File: config.mk
export PLATFORM = asap7
export DESIGN_NAME = control_unit_seq
export DESIGN_NICKNAME = d
export VERILOG_FILES = /design/src/rtl/control_unit_pkg.sv /design/src/rtl/cu_cond_eval.sv /design/src/rtl/control_unit_seq.sv
export SDC_FILE = /design/constraint.sdc
export NUM_CORES = 1
export LEC_CHECK = 0
export BUFFER_PORTS_ARGS = -buffer_cell BUFx3_ASAP7_75t_R
export CAP_MARGIN = 20
export CORE_MARGIN = 0.75
export CORE_UTILIZATION = 40
export CORNER = TC
export CTS_CLUSTER_SIZE = 30
export DETAILED_ROUTE_END_ITERATION = 10
export GPL_TIMING_DRIVEN = 0
export PLACE_DENSITY = 0.85
export SLEW_MARGIN = 20
export SYNTH_ARGS = -nofsm -noshare
export SYNTH_HDL_FRONTEND = slang
export SYNTH_SLANG_ARGS = --single-unit
File: constraint.sdc
# times in ps, capacitances in fF
create_clock -name clk -period 250 [get_ports clk]
set_input_delay 37.5 -clock clk [delete_from_list [all_inputs] [get_ports clk]]
set_output_delay 37.5 -clock clk [all_outputs]
set_load 5 [all_outputs]
File: src/rtl/control_unit_pkg.sv
// control_unit_pkg
//   Shared constants for the multi-cycle control unit: opcode values, FSM state
//   encoding, bus-mux select codes, ALU operation codes and branch condition codes.
//   Also provides the opcode -> ALU operation mapping used during EX2.
package control_unit_pkg;

    // Opcodes, IR[15:13]
    localparam logic [2:0] OP_MV  = 3'd0;
    localparam logic [2:0] OP_MVT = 3'd1;
    localparam logic [2:0] OP_ADD = 3'd2;
    localparam logic [2:0] OP_SUB = 3'd3;
    localparam logic [2:0] OP_LD  = 3'd4;
    localparam logic [2:0] OP_ST  = 3'd5;
    localparam logic [2:0] OP_AND = 3'd6;
    localparam logic [2:0] OP_B   = 3'd7;

    // FSM state encoding
    localparam logic [2:0] ST_IDLE = 3'd0;
    localparam logic [2:0] ST_F0   = 3'd1;
    localparam logic [2:0] ST_F1   = 3'd2;
    localparam logic [2:0] ST_EX1  = 3'd3;
    localparam logic [2:0] ST_EX2  = 3'd4;
    localparam logic [2:0] ST_EX3  = 3'd5;

    // Bus mux selects; 0..7 select R[i]
    localparam logic [3:0] SEL_IMM = 4'd8;
    localparam logic [3:0] SEL_G   = 4'd9;
    localparam logic [3:0] SEL_DIN = 4'd10;

    // ALU operations
    localparam logic [1:0] ALU_ADD = 2'b00;
    localparam logic [1:0] ALU_SUB = 2'b01;
    localparam logic [1:0] ALU_AND = 2'b10;

    // Branch conditions, IR[11:9]
    localparam logic [2:0] COND_AL0 = 3'd0;
    localparam logic [2:0] COND_EQ  = 3'd1;
    localparam logic [2:0] COND_NE  = 3'd2;
    localparam logic [2:0] COND_CC  = 3'd3;
    localparam logic [2:0] COND_CS  = 3'd4;
    localparam logic [2:0] COND_PL  = 3'd5;
    localparam logic [2:0] COND_MI  = 3'd6;
    localparam logic [2:0] COND_AL7 = 3'd7;

    function automatic logic [1:0] alu_for_op(input logic [2:0] op);
        logic [1:0] res;
        res = ALU_ADD;
        if (op == OP_SUB) res = ALU_SUB;
        if (op == OP_AND) res = ALU_AND;
        return res;
    endfunction

endpackage

File: src/rtl/cu_cond_eval.sv
// cu_cond_eval
//   Combinational branch-condition evaluator.
//   Ports:
//     cond    in  3  condition field IR[11:9]
//     flag_z  in  1  zero flag
//     flag_n  in  1  negative flag
//     flag_c  in  1  carry flag
//     taken   out 1  branch is taken
module cu_cond_eval
    import control_unit_pkg::*;
(
    input  logic [2:0] cond,
    input  logic       flag_z,
    input  logic       flag_n,
    input  logic       flag_c,
    output logic       taken
);

    always_comb begin
        taken = 1'b1;
        case (cond)
            COND_EQ: taken = flag_z;
            COND_NE: taken = ~flag_z;
            COND_CC: taken = ~flag_c;
            COND_CS: taken = flag_c;
            COND_PL: taken = ~flag_n;
            COND_MI: taken = flag_n;
            default: taken = 1'b1;  // COND_AL0 / COND_AL7
        endcase
    end

endmodule

File: src/rtl/control_unit_seq.sv
// control_unit_seq
//   Multi-cycle control FSM for the simple processor: fetch through PC
//   (R[NUM_REGS-1]), execute MV/MVT/ADD/SUB/AND/LD/ST/B, memory req/ready
//   handshake with optional wait timeout, continuous run.
//   Optional feature macro: CU_COND_BRANCH_EN (conditional branches using
//   flag_z/flag_n/flag_c); when undefined every B is taken.
//   Ports:
//     clk, reset (sync, active-high), run (level)
//     IR_out      in   instruction register
//     mem_ready   in   memory completes current request
//     flag_z/n/c  in   ALU flags
//     sel         out  bus mux select
//     alu_op      out  ALU operation
//     IR_in, A_in, G_in, ADDR_in, DOUT_in  out  register load enables
//     RX_in       out  one-hot register-file write enable
//     pc_incr, mem_req, W_D, done, err     out  control / status
module control_unit_seq
    import control_unit_pkg::*;
#(
    parameter int unsigned DATA_W       = 16,
    parameter int unsigned NUM_REGS     = 8,
    parameter int unsigned MEM_WAIT_MAX = 0
) (
    input  logic                clk,
    input  logic                reset,
    input  logic                run,
    input  logic [15:0]         IR_out,
    input  logic                mem_ready,
    input  logic                flag_z,
    input  logic                flag_n,
    input  logic                flag_c,
    output logic [3:0]          sel,
    output logic [1:0]          alu_op,
    output logic                IR_in,
    output logic                A_in,
    output logic                G_in,
    output logic                ADDR_in,
    output logic                DOUT_in,
    output logic [NUM_REGS-1:0] RX_in,
    output logic                pc_incr,
    output logic                mem_req,
    output logic                W_D,
    output logic                done,
    output logic                err
);

    if (NUM_REGS < 2 || NUM_REGS > 8 || DATA_W < 8) begin : g_param_check
        $error("control_unit_seq: unsupported NUM_REGS or DATA_W");
    end

    localparam int unsigned CNT_W = (MEM_WAIT_MAX > 0) ? $clog2(MEM_WAIT_MAX + 1) : 1;
    localparam logic [3:0] SEL_PC = 4'(NUM_REGS - 1);

    logic [2:0] state_q, state_d;
    logic [CNT_W-1:0] wait_cnt_q, wait_cnt_d;

    logic [2:0] op, rx, ry;
    logic imm;
    logic br_taken;
    logic timeout;
    logic [2:0] retire_state;
    logic [NUM_REGS-1:0] rx_dec, pc_dec;

    assign op  = IR_out[15:13];
    assign imm = IR_out[12];
    assign rx  = IR_out[11:9];
    assign ry  = IR_out[2:0];

    // Offset bits belong to the datapath; flags are only consumed by the evaluator.
    logic unused_bits;
    assign unused_bits = ^{IR_out[8:3], flag_z, flag_n, flag_c};

    // RX indices at or above NUM_REGS decode to no write enable.
    always_comb begin
        rx_dec = '0;
        for (int i = 0; i < NUM_REGS; i++) begin
            rx_dec[i] = (32'(rx) == i);
        end
    end

    assign pc_dec = {1'b1, {(NUM_REGS - 1){1'b0}}};

`ifdef CU_COND_BRANCH_EN
    cu_cond_eval u_cond_eval (
        .cond   (rx),
        .flag_z (flag_z),
        .flag_n (flag_n),
        .flag_c (flag_c),
        .taken  (br_taken)
    );
`else
    assign br_taken = 1'b1;
`endif

    // Only meaningful while a memory request is outstanding; the counter is
    // cleared outside wait states so each request starts from zero.
    assign timeout = (MEM_WAIT_MAX != 0) && (wait_cnt_q == CNT_W'(MEM_WAIT_MAX));
    assign retire_state = run ? ST_F0 : ST_IDLE;

    always_comb begin
        state_d    = state_q;
        wait_cnt_d = '0;
        sel        = 4'd0;
        alu_op     = ALU_ADD;
        IR_in      = 1'b0;
        A_in       = 1'b0;
        G_in       = 1'b0;
        ADDR_in    = 1'b0;
        DOUT_in    = 1'b0;
        RX_in      = '0;
        pc_incr    = 1'b0;
        mem_req    = 1'b0;
        W_D        = 1'b0;
        done       = 1'b0;
        err        = 1'b0;

        case (state_q)
            ST_IDLE: begin
                if (run) state_d = ST_F0;
            end

            ST_F0: begin
                sel     = SEL_PC;
                ADDR_in = 1'b1;
                pc_incr = 1'b1;
                state_d = ST_F1;
            end

            ST_F1: begin
                if (timeout) begin
                    err     = 1'b1;
                    state_d = ST_IDLE;
                end else begin
                    mem_req = 1'b1;
                    if (mem_ready) begin
                        IR_in   = 1'b1;
                        state_d = ST_EX1;
                    end else begin
                        wait_cnt_d = wait_cnt_q + CNT_W'(1);
                    end
                end
            end

            ST_EX1: begin
                case (op)
                    OP_MV: begin
                        sel     = imm ? SEL_IMM : {1'b0, ry};
                        RX_in   = rx_dec;
                        done    = 1'b1;
                        state_d = retire_state;
                    end
                    OP_MVT: begin
                        sel     = SEL_IMM;
                        RX_in   = rx_dec;
                        done    = 1'b1;
                        state_d = retire_state;
                    end
                    OP_ADD, OP_SUB, OP_AND: begin
                        sel     = {1'b0, rx};
                        A_in    = 1'b1;
                        state_d = ST_EX2;
                    end
                    OP_LD, OP_ST: begin
                        sel     = {1'b0, ry};
                        ADDR_in = 1'b1;
                        state_d = ST_EX2;
                    end
                    default: begin  // OP_B
                        if (br_taken) begin
                            sel     = SEL_PC;
                            A_in    = 1'b1;
                            state_d = ST_EX2;
                        end else begin
                            done    = 1'b1;
                            state_d = retire_state;
                        end
                    end
                endcase
            end

            ST_EX2: begin
                case (op)
                    OP_LD, OP_ST: begin
                        if (timeout) begin
                            err     = 1'b1;
                            state_d = ST_IDLE;
                        end else begin
                            mem_req = 1'b1;
                            if (op == OP_ST) begin
                                sel     = {1'b0, rx};
                                DOUT_in = 1'b1;
                                W_D     = 1'b1;
                            end
                            if (mem_ready) begin
                                if (op == OP_LD) begin
                                    sel   = SEL_DIN;
                                    RX_in = rx_dec;
                                end
                                done    = 1'b1;
                                state_d = retire_state;
                            end else begin
                                wait_cnt_d = wait_cnt_q + CNT_W'(1);
                            end
                        end
                    end
                    OP_B: begin
                        sel     = SEL_IMM;
                        alu_op  = ALU_ADD;
                        G_in    = 1'b1;
                        state_d = ST_EX3;
                    end
                    default: begin  // ALU ops; MV/MVT never reach EX2
                        sel     = imm ? SEL_IMM : {1'b0, ry};
                        alu_op  = alu_for_op(op);
                        G_in    = 1'b1;
                        state_d = ST_EX3;
                    end
                endcase
            end

            ST_EX3: begin
                sel     = SEL_G;
                RX_in   = (op == OP_B) ? pc_dec : rx_dec;
                done    = 1'b1;
                state_d = retire_state;
            end

            default: begin
                state_d = ST_IDLE;
            end
        endcase
    end

    always_ff @(posedge clk) begin
        if (reset) begin
            state_q    <= ST_IDLE;
            wait_cnt_q <= '0;
        end else begin
            state_q    <= state_d;
            wait_cnt_q <= wait_cnt_d;
        end
    end

endmodule

==> out/metrics.csv, run 1 <==
stage;metric;value;unit
placement;numPortBuffers;34;
routing;vias;1148;
pwr;cellPowerDensity;10700;mW/mm^2
layout;area_delta_synth_final;75.6;%
cts;cts_buffers;3;
worst_setup_path;path_buf_inv;3;
cts;htreeDepth;1;
min_path;min_path_type;input pin to register;
worst_setup_path;r2r_cells;8;
die;die_width;6.37;um
layout;nets;171;
worst_setup_path;critPathArrivalTime;289;ps
sta;fin_ws;-76.4;ps
synth;syn_nets;118;
worst_setup_path;critPathCaptureType;output pin;
synth;yosysSeqAreaShare;9.22;%
layout;finalNonFillerCells;181;
cts;cts.clk_slew.worst_paths;10;ps
layout;top_register;state_q;
cts;cts_root_buf;BUFx2;
worst_setup_path;path_depth;7;
grt;use_m4;3.81;%
grt;overflow;0;
die;initial_utilization;42.6;%
die;core-area;22.3;um^2
synth;ys_types;28;
worst_setup_path;path_cells;INVx2 > BUFx6f > AND3x4 > AO32x1 > AND2x2 > OR4x1 > BUFx3;
layout;final_common_cell;BUFx3;
grt;use_m2;18.0;%
worst_setup_path;crit_fanout;4;
sta;worstMarginPinSlew;62.3;ps
layout;drive_gt1_share;62.6;%
synth;synthDominantCellAreaShare;9.68;%
routing;firstDrtPassIters;4;
sta;rsz0062_at_grt;true;
die;die_area;40.6;um^2
run;max-cap-violations;0;
sta;period_share;131;%
cts;cts_tree;done;
worst_setup_path;cp.required;213;ps
outcome;violations;negative setup slack;
placement;dpl.cell_count;163;
cts;clk_latency;35;ps
routing;wirelength;292;um
grt;grt_max_degree;11;
pwr;ir_worst_vdd;3.39;mV
layout;biggestRegsByFlops;state_q (3);
sta;period_needed;326;ps
synth;syn_avg_cell_area;0.0999;um^2
worst_setup_path;critPathTopFamily;simple AND/OR/NAND/NOR gates;
sta;finalMaxSlewViolations;0;
cts;clk_path_buf_depth;2;
pwr;p_leak;21.8;nW
layout;final_cell_mix;35 x BUFx3, 17 x BUFx6f, 9 x INVx1, 9 x OA21x2, 7 x AO21x1;
worst_setup_path;max_stage_delay;65;ps
min_path;hold_depth;2;
die;ios;47;
worst_setup_path;cp_slowest_cell;DFFHQNx1;
synth;synth_area;9.49;um^2
grt;grt.total_usage;8.53;%
sta;clock_skew;1.32;ps
worst_setup_path;path_class;register to output pin;
layout;largest_register_ffs;3;
synth;yosys.area.top_type;OA21x2;
grt;grt_pass1_wl;463;um
synth;synth_warnings;1;
pwr;p_total;0.179;mW
placement;globalplace.congestion;0.482;
worst_setup_path;start_kind;register;
placement;dp_hpwl;191;um
routing;route.detailed.drc;0;
sta;hold_viol;0;
cts;ctsHoldBuffers;0;
sta;slew_headroom;80.5;%
sta;max_freq;3.06;GHz
grt;first_global_vias;1094;
synth;synthCells;95;
routing;drt_iter0_drc;19;
layout;antenna_cells;0;
routing;wire_per_inst;1.61;um
cts;cts.sinks;3;
placement;place_ws;-61.0;ps
grt;use_m3;17.5;%
synth;yosys-top-cells-area;OA21x2 9.7%, DFFHQNx1 9.2%, AND3x1 7.4%;
routing;ant_nets;0;
outcome;status;finished, violations left;
die;die_height;6.37;um
grt;grt.busiest_layer;M2;
synth;ys_seq_elements;3;
die;core.rowCount;17;
sta;setup_viol;20;
routing;avgViaCountPerCell;6.34;
what timing repair did:
| action | 4_1_cts | 5_1_grt |
|---|---|---|
| endpoints found under the setup margin | 21 | 22 |
| pin swaps | 13 | 14 |
| gates resized for setup | 26 | 13 |
| setup buffers | 10 | 4 |
through the flow:
step	utilization, %	instance area (um^2)	TNS (ps)	hold slack [ps]
2_1_floorplan	-	9.65	-283	32.2
3_5_place_dp	61.0	13.6	-571	49.6
4_1_cts	70.4	15.7	-1148	11.8
3_3_place_gp	61.0	13.6	-540	48.7
6_report	74.7	16.7	-1161	12.0
5_1_grt	74.7	16.7	-1285	11.2
per-layer routing:
metal  wire, um  vias up
M4           30       24
M3          147       86
M2          102      583
M6            0        0
M5           12        0
M1            -      455
M7            0        -
Yosys cell counts (all sizes together):
| cell type | n |
|---|---|
| INV | 13 |
| AND3 | 9 |
| OA21 | 9 |
| AO21 | 8 |
| BUF | 7 |
| AND2 | 6 |
| OR4 | 6 |
| AND4 | 5 |
| AND5 | 5 |
| NAND2 | 5 |
| NOR2 | 5 |
| AO32 | 4 |
| DFFHQN | 3 |
| AO221 | 2 |
| OR3 | 2 |
| AOI211 | 1 |
| AOI21 | 1 |
| OA211 | 1 |
| OAI21 | 1 |
| TIELO | 1 |
| XOR2 | 1 |
worst paths after layout:
check	startpoint	endpoint	slack [ps]
worst max-delay path	state_q[2]	sel[1]	-76
worst min-delay path	reset	state_q[2]	12
worst min register to register	state_q[2]	state_q[1]	70
worst max register to register	state_q[2]	state_q[0]	-15
cell families (layout without fill, tap and decap cells):
| kind of cell | Yosys count | after routing | share of synthesized area [%] |
|---|---|---|---|
| XOR/XNOR | 1 | 1 | 1.69 |
| buffers and inverters | 20 | 72 | 13.8 |
| flip-flops | 3 | 3 | 9.22 |
| other | 1 | 1 | 0.461 |
| AND/OR/NAND/NOR | 43 | 43 | 44.2 |
| AO/OA/AOI/OAI | 27 | 27 | 30.6 |
report_power, final:
group	total, mW	internal, mW	switching, mW
Clock	0.0241	0.0159	0.00820
Combinational	0.133	0.0658	0.0673
Sequential	0.0219	0.0201	0.00180
Total	0.179	0.102	0.0773
area by class of cell:
cell class	instances	area (um^2)
repair buffers	48	5.13
flip-flops and latches	3	0.875
inverters	13	0.714
clock buffers	4	0.292
well taps	34	0.991
multi-input cells	71	7.80
plain buffers	7	0.816
tie cells	1	0.0437
fillers	109	5.64
Note: power is estimated with default switching activity, not from simulation.
==> run 2, diff against run 1 <==
--- a/config.mk
+++ b/config.mk
@@ -8,12 +8,12 @@
 export BUFFER_PORTS_ARGS = -buffer_cell BUFx3_ASAP7_75t_R
 export CAP_MARGIN = 20
 export CORE_MARGIN = 0.75
-export CORE_UTILIZATION = 40
+export CORE_UTILIZATION = 45
 export CORNER = TC
 export CTS_CLUSTER_SIZE = 30
 export DETAILED_ROUTE_END_ITERATION = 10
 export GPL_TIMING_DRIVEN = 0
-export PLACE_DENSITY = 0.85
+export PLACE_DENSITY = 0.89
 export SLEW_MARGIN = 20
 export SYNTH_ARGS = -nofsm -noshare
 export SYNTH_HDL_FRONTEND = slang
==> constraint.sdc (replaced) <==
# times in ps, capacitances in fF
create_clock -name clk -period 405 [get_ports clk]
set_input_delay 60.75 -clock clk [delete_from_list [all_inputs] [get_ports clk]]
set_output_delay 60.75 -clock clk [all_outputs]
set_load 5 [all_outputs]
==> run 2 against run 1 <==
The run now ends clean. Clock skew decreased by 0.18 ps. Final area fell by 18%. Critical endpoint is now RX_in[6]. Die area fell by 8.6%. Worst hold slack improved by 23 ps. Setup slack gained 110 ps. Final cell count down 8.8%. Combinational power decreased by 49%.
==> out/metrics.csv, run 2 (synthesized netlist as in run 1, its figures left out) <==
stage;metric;value;unit
placement;dp_hpwl;187;um
layout;drive_gt1_share;51.1;%
die;ios;47;
pwr;p_total;0.0951;mW
worst_setup_path;critPathTopFamily;simple AND/OR/NAND/NOR gates;
sta;fin_setup_tns;0;ps
sta;hold_ws;35.4;ps
outcome;status;finished, final reports clean;
die;core.rowCount;16;
layout;fillers;115;
layout;biggestRegsByFlops;state_q (3);
pwr;cellPowerDensity;6950;mW/mm^2
worst_setup_path;crit_start;state_q[2];
layout;antenna_cells;0;
sta;worstMarginPinSlew;60.4;ps
routing;ant_nets;0;
cts;cts_buffers;3;
routing;wirelength;224;um
layout;nets;157;
routing;avgViaCountPerCell;6.31;
sta;setup_viol;0;
worst_setup_path;path_cells;INVx2 > NAND2x2 > OR4x1 > OAI21x1 > AND5x1 > BUFx3;
worst_setup_path;r2r_slack;158;ps
run;max-cap-violations;0;
worst_setup_path;path_buf_inv;2;
cts;ctsHoldBuffers;0;
sta;period_needed;375;ps
sta;finalMaxSlewViolations;0;
routing;wire_per_inst;1.36;um
layout;top_register;state_q;
worst_setup_path;worstSetupEndpoint;RX_in[6];
grt;grt.total_usage;7.57;%
worst_setup_path;worstReg2RegStart;state_q[2];
routing;vias;1041;
sta;fin_ws;29.7;ps
routing;route.detailed.drc;0;
placement;place_ws;68.4;ps
cts;clk_path_buf_depth;2;
worst_setup_path;max_stage_delay;69;ps
sta;clock_skew;1.13;ps
sta;hold_viol;0;
worst_setup_path;critPathCaptureType;output pin;
cts;clk_latency;34;ps
cts;cts_root_buf;BUFx2;
die;initial_utilization;48.4;%
sta;rsz0062_at_grt;false;
die;die_area;37.1;um^2
worst_setup_path;r2r_cells;5;
placement;globalplace.congestion;0.494;
cts;post-cts-setup-buffers;0;
sta;period_share;92.7;%
worst_setup_path;cp_slowest_cell;DFFHQNx1;
worst_setup_path;start_kind;register;
cts;cts_tree;done;
sta;slew_headroom;81.1;%
die;core-area;19.6;um^2
sta;max_freq;2.66;GHz
grt;grt_max_degree;11;
layout;finish.utilization;69.9;%
die;die_height;6.09;um
worst_setup_path;path_depth;6;
worst_setup_path;r2r-end;state_q[0];
min_path;min_path_type;input pin to register;
routing;drt_iter0_drc;50;
cts;cts.sinks;3;
pwr;p_leak;14.5;nW
layout;largest_register_ffs;3;
pwr;ir_worst_vdd;2.46;mV
worst_setup_path;critPathArrivalTime;315;ps
routing;firstDrtPassIters;4;
layout;area_delta_synth_final;44.2;%
layout;final_cell_mix;36 x BUFx3, 10 x INVx1, 9 x OA21x2;
grt;overflow;0;
worst_setup_path;crit_fanout;8;
placement;numPortBuffers;34;
worst_setup_path;path_class;register to output pin;
cts;htreeDepth;1;
worst_setup_path;cp.required;344;ps
cts;cts_resized;0;
grt;grt_pass1_wl;365;um
grt;first_global_vias;983;
cts;cts.clk_slew.worst_paths;10;ps
die;die_width;6.09;um
layout;final_common_cell;BUFx3;
[run 2: per-stage QoR]
stage	std cells	cell area [um^2]
global placement	161	13.4
floorplan	95	9.49
finish	165	13.7
CTS	165	13.7
detailed placement	161	13.4
global route	165	13.7
[run 2: how the worst min path moves through the flow]
stage | startpoint | endpoint | slack, ps | depth (start not counted)
after floorplan | reset | state_q[2] | 55 | 1
after global placement | reset | state_q[2] | 72 | 2
after detailed placement | reset | state_q[2] | 72 | 2
final | reset | state_q[2] | 35 | 2
after global routing | reset | state_q[2] | 35 | 2
after CTS | reset | state_q[2] | 35 | 2
[run 2: where the power goes]
part / leakage [nW] / internal, mW / switching, mW
Clock: 0.273 / 0.00983 / 0.00470
Sequential: 0.672 / 0.0124 / 0.000995
Combinational: 13.5 / 0.0305 / 0.0367
Total: 14.5 / 0.0527 / 0.0424
[run 2: per-layer routing]
layer	track usage, %	wire, um	share of wire [%]	vias up
M7	0	0	0	-
M6	0	0	0	0
M5	3.10	12	5.4	0
M4	3.10	27	12	22
M3	15.2	106	47	76
M2	15.5	77	34	516
M1	-	-	-	427
[run 2: final cells by class]
class                      count  area, um^2  area share (%)
buffer                         7       0.656            4.79
clock buffer                   4       0.292            2.13
inverter                      13       0.656            4.79
multi-input combinational     71        7.26            53.0
sequential                     3       0.875            6.39
tap                           32       0.933            6.82
tie                            1      0.0437           0.319
timing repair buffer          34        2.97            21.7
==> run 3, diff against run 2 <==
--- a/config.mk
+++ b/config.mk
@@ -14,6 +14,7 @@
 export DETAILED_ROUTE_END_ITERATION = 10
 export GPL_TIMING_DRIVEN = 0
 export PLACE_DENSITY = 0.89
+export REMOVE_ABC_BUFFERS = 1
 export SLEW_MARGIN = 20
 export SYNTH_ARGS = -nofsm -noshare
 export SYNTH_HDL_FRONTEND = slang
==> run 3 against run 2 <==
Flip-flop and latch count did not move. Critical path depth stayed put. Die area unchanged. Global-route usage rose by 0.33 points. Worst hold slack improved by 0.39 ps. Utilization is 2.5 points lower. Sequential share of layout area is 0.23 points higher. Non-clock buffer count is 5 lower. Final area fell by 3.5%. Via count fell by 0.67%. Critical path type unchanged.
==> out/metrics.csv, run 3 (synthesized netlist as in run 1, its figures left out) <==
stage;metric;value;unit
routing;drt_iter0_drc;12;
layout;area_delta_synth_final;39.2;%
placement;dp_hpwl;189;um
sta;max_freq;2.67;GHz
routing;firstDrtPassIters;2;
sta;setup_viol;0;
routing;route.detailed.drc;0;
layout;biggestRegsByFlops;state_q (3);
worst_setup_path;path_cells;INVx2 > NAND2x2 > OR4x1 > OAI21x1 > AND5x1 > BUFx3;
cts;ctsHoldBuffers;0;
pwr;p_clk_share;15.9;%
pwr;intPower;0.0500;mW
worst_setup_path;start_kind;register;
grt;first_global_vias;1018;
placement;globalplace.congestion;0.507;
worst_setup_path;critPathTopFamily;simple AND/OR/NAND/NOR gates;
pwr;p_total;0.0919;mW
layout;antenna_cells;0;
routing;ant_nets;0;
routing;avgViaCountPerCell;6.46;
routing;wirelength;229;um
sta;clock_skew;1.03;ps
sta;rsz0062_at_grt;false;
run;max-cap-violations;0;
cts;clk_path_buf_depth;2;
outcome;status;finished, final reports clean;
die;ios;47;
worst_setup_path;critPathCaptureType;output pin;
die;die_width;6.09;um
layout;fillers;122;
cts;htreeDepth;1;
sta;hold_viol;0;
die;initial_utilization;48.4;%
sta;finalMaxSlewViolations;0;
routing;wire_per_inst;1.43;um
die;core.rowCount;16;
cts;post-cts-setup-buffers;0;
worst_setup_path;max_stage_delay;69;ps
worst_setup_path;crit_fanout;8;
sta;fin_setup_tns;0;ps
pwr;p_leak;13.7;nW
cts;cts_tree;done;
placement;numPortBuffers;36;
pwr;ir_worst_vdd;2.33;mV
cts;cts_resized;0;
pwr;p_switching;0.0419;mW
cts;cts.sinks;3;
grt;overflow;0;
min_path;min_path_type;input pin to register;
sta;fin_ws;29.9;ps
layout;nets;152;
sta;slew_headroom;74.0;%
grt;grt_pass1_wl;389;um
worst_setup_path;cp.required;344;ps
worst_setup_path;path_class;register to output pin;
die;die_height;6.09;um
die;die_area;37.1;um^2
die;core-area;19.6;um^2
layout;drive_gt1_share;49.2;%
pwr;combPwrFrac;64.4;%
sta;worstMarginPinSlew;83.2;ps
cts;cts_root_buf;BUFx2;
cts;cts_buffers;3;
worst_setup_path;critPathArrivalTime;314;ps
pwr;cellPowerDensity;6960;mW/mm^2
grt;grt_max_degree;13;
cts;clk_latency;34;ps
layout;largest_register_ffs;3;
sta;period_needed;375;ps
worst_setup_path;cp_slowest_cell;DFFHQNx1;
cts;cts.clk_slew.worst_paths;10;ps
grt;grt.total_usage;7.89;%
worst_setup_path;path_buf_inv;2;
layout;final_cell_mix;36 x BUFx3, 10 x INVx1, 9 x OA21x2;
layout;final_common_cell;BUFx3;
pwr;p_seq_share;19.7;%
placement;place_ws;68.1;ps
pwr;switching_share;45.6;%
layout;top_register;state_q;
sta;period_share;92.6;%
routing;vias;1034;
==> run 3: worst register-to-register path, stage delays in order, from the launching register on <==
cell and delay (ps):
DFFHQNx1 69, INVx2 33, AND3x1 48, AO32x1 35
OA21x2 21, AND4x1 30
==> run 3: routing by layer <==
metal  share of wire (%)  wire, um  global-route usage, %
M3                    50       115                   16.9
M4                    13        30                   3.34
M2                    33        75                   15.8
M5                   3.5         8                   2.11
M7                     0         0                      0
M6                     0         0                      0
==> run 3: path summary, 6_finish.rpt <==
| kind | startpoint | endpoint | slack [ps] | cells after the start |
|---|---|---|---|---|
| worst max-delay path | state_q[2] | RX_in[2] | 30 | 6 |
| worst min-delay path | reset | state_q[2] | 36 | 2 |
| worst max register to register | state_q[2] | state_q[0] | 156 | 5 |
| worst min register to register | state_q[2] | state_q[1] | 75 | 1 |
==> run 3: power groups by stage <==
stage                     Sequential (mW)  Combinational [mW]  Clock [mW]
after global routing               0.0183              0.0617      0.0151
after global placement             0.0182              0.0589           0
after floorplan                    0.0175              0.0410           0
after detailed placement           0.0183              0.0591           0
after CTS                          0.0180              0.0593      0.0146
final                              0.0181              0.0592      0.0146
==> run 3: metrics by stage <==
| stage | instance area (um^2) | utilization (%) | hold WS [ps] | std cells |
|---|---|---|---|---|
| detailed placement | 12.9 | 65.9 | 72.2 | 156 |
| floorplan | 8.84 | - | 55.5 | 88 |
| CTS | 13.2 | 67.4 | 36.0 | 160 |
| finish | 13.2 | 67.4 | 35.8 | 160 |
| global route | 13.2 | 67.4 | 34.8 | 160 |
| global placement | 12.9 | 65.9 | 72.0 | 156 |
==> run 3: final cells by class <==
class	count	area, um^2	share of cell area, %
well taps	32	0.933	7.06
clock buffers	4	0.292	2.21
tie cells	1	0.0437	0.331
multi-input cells	71	7.26	55.0
repair buffers	36	3.15	23.8
flip-flops and latches	3	0.875	6.62
inverters	13	0.656	4.97
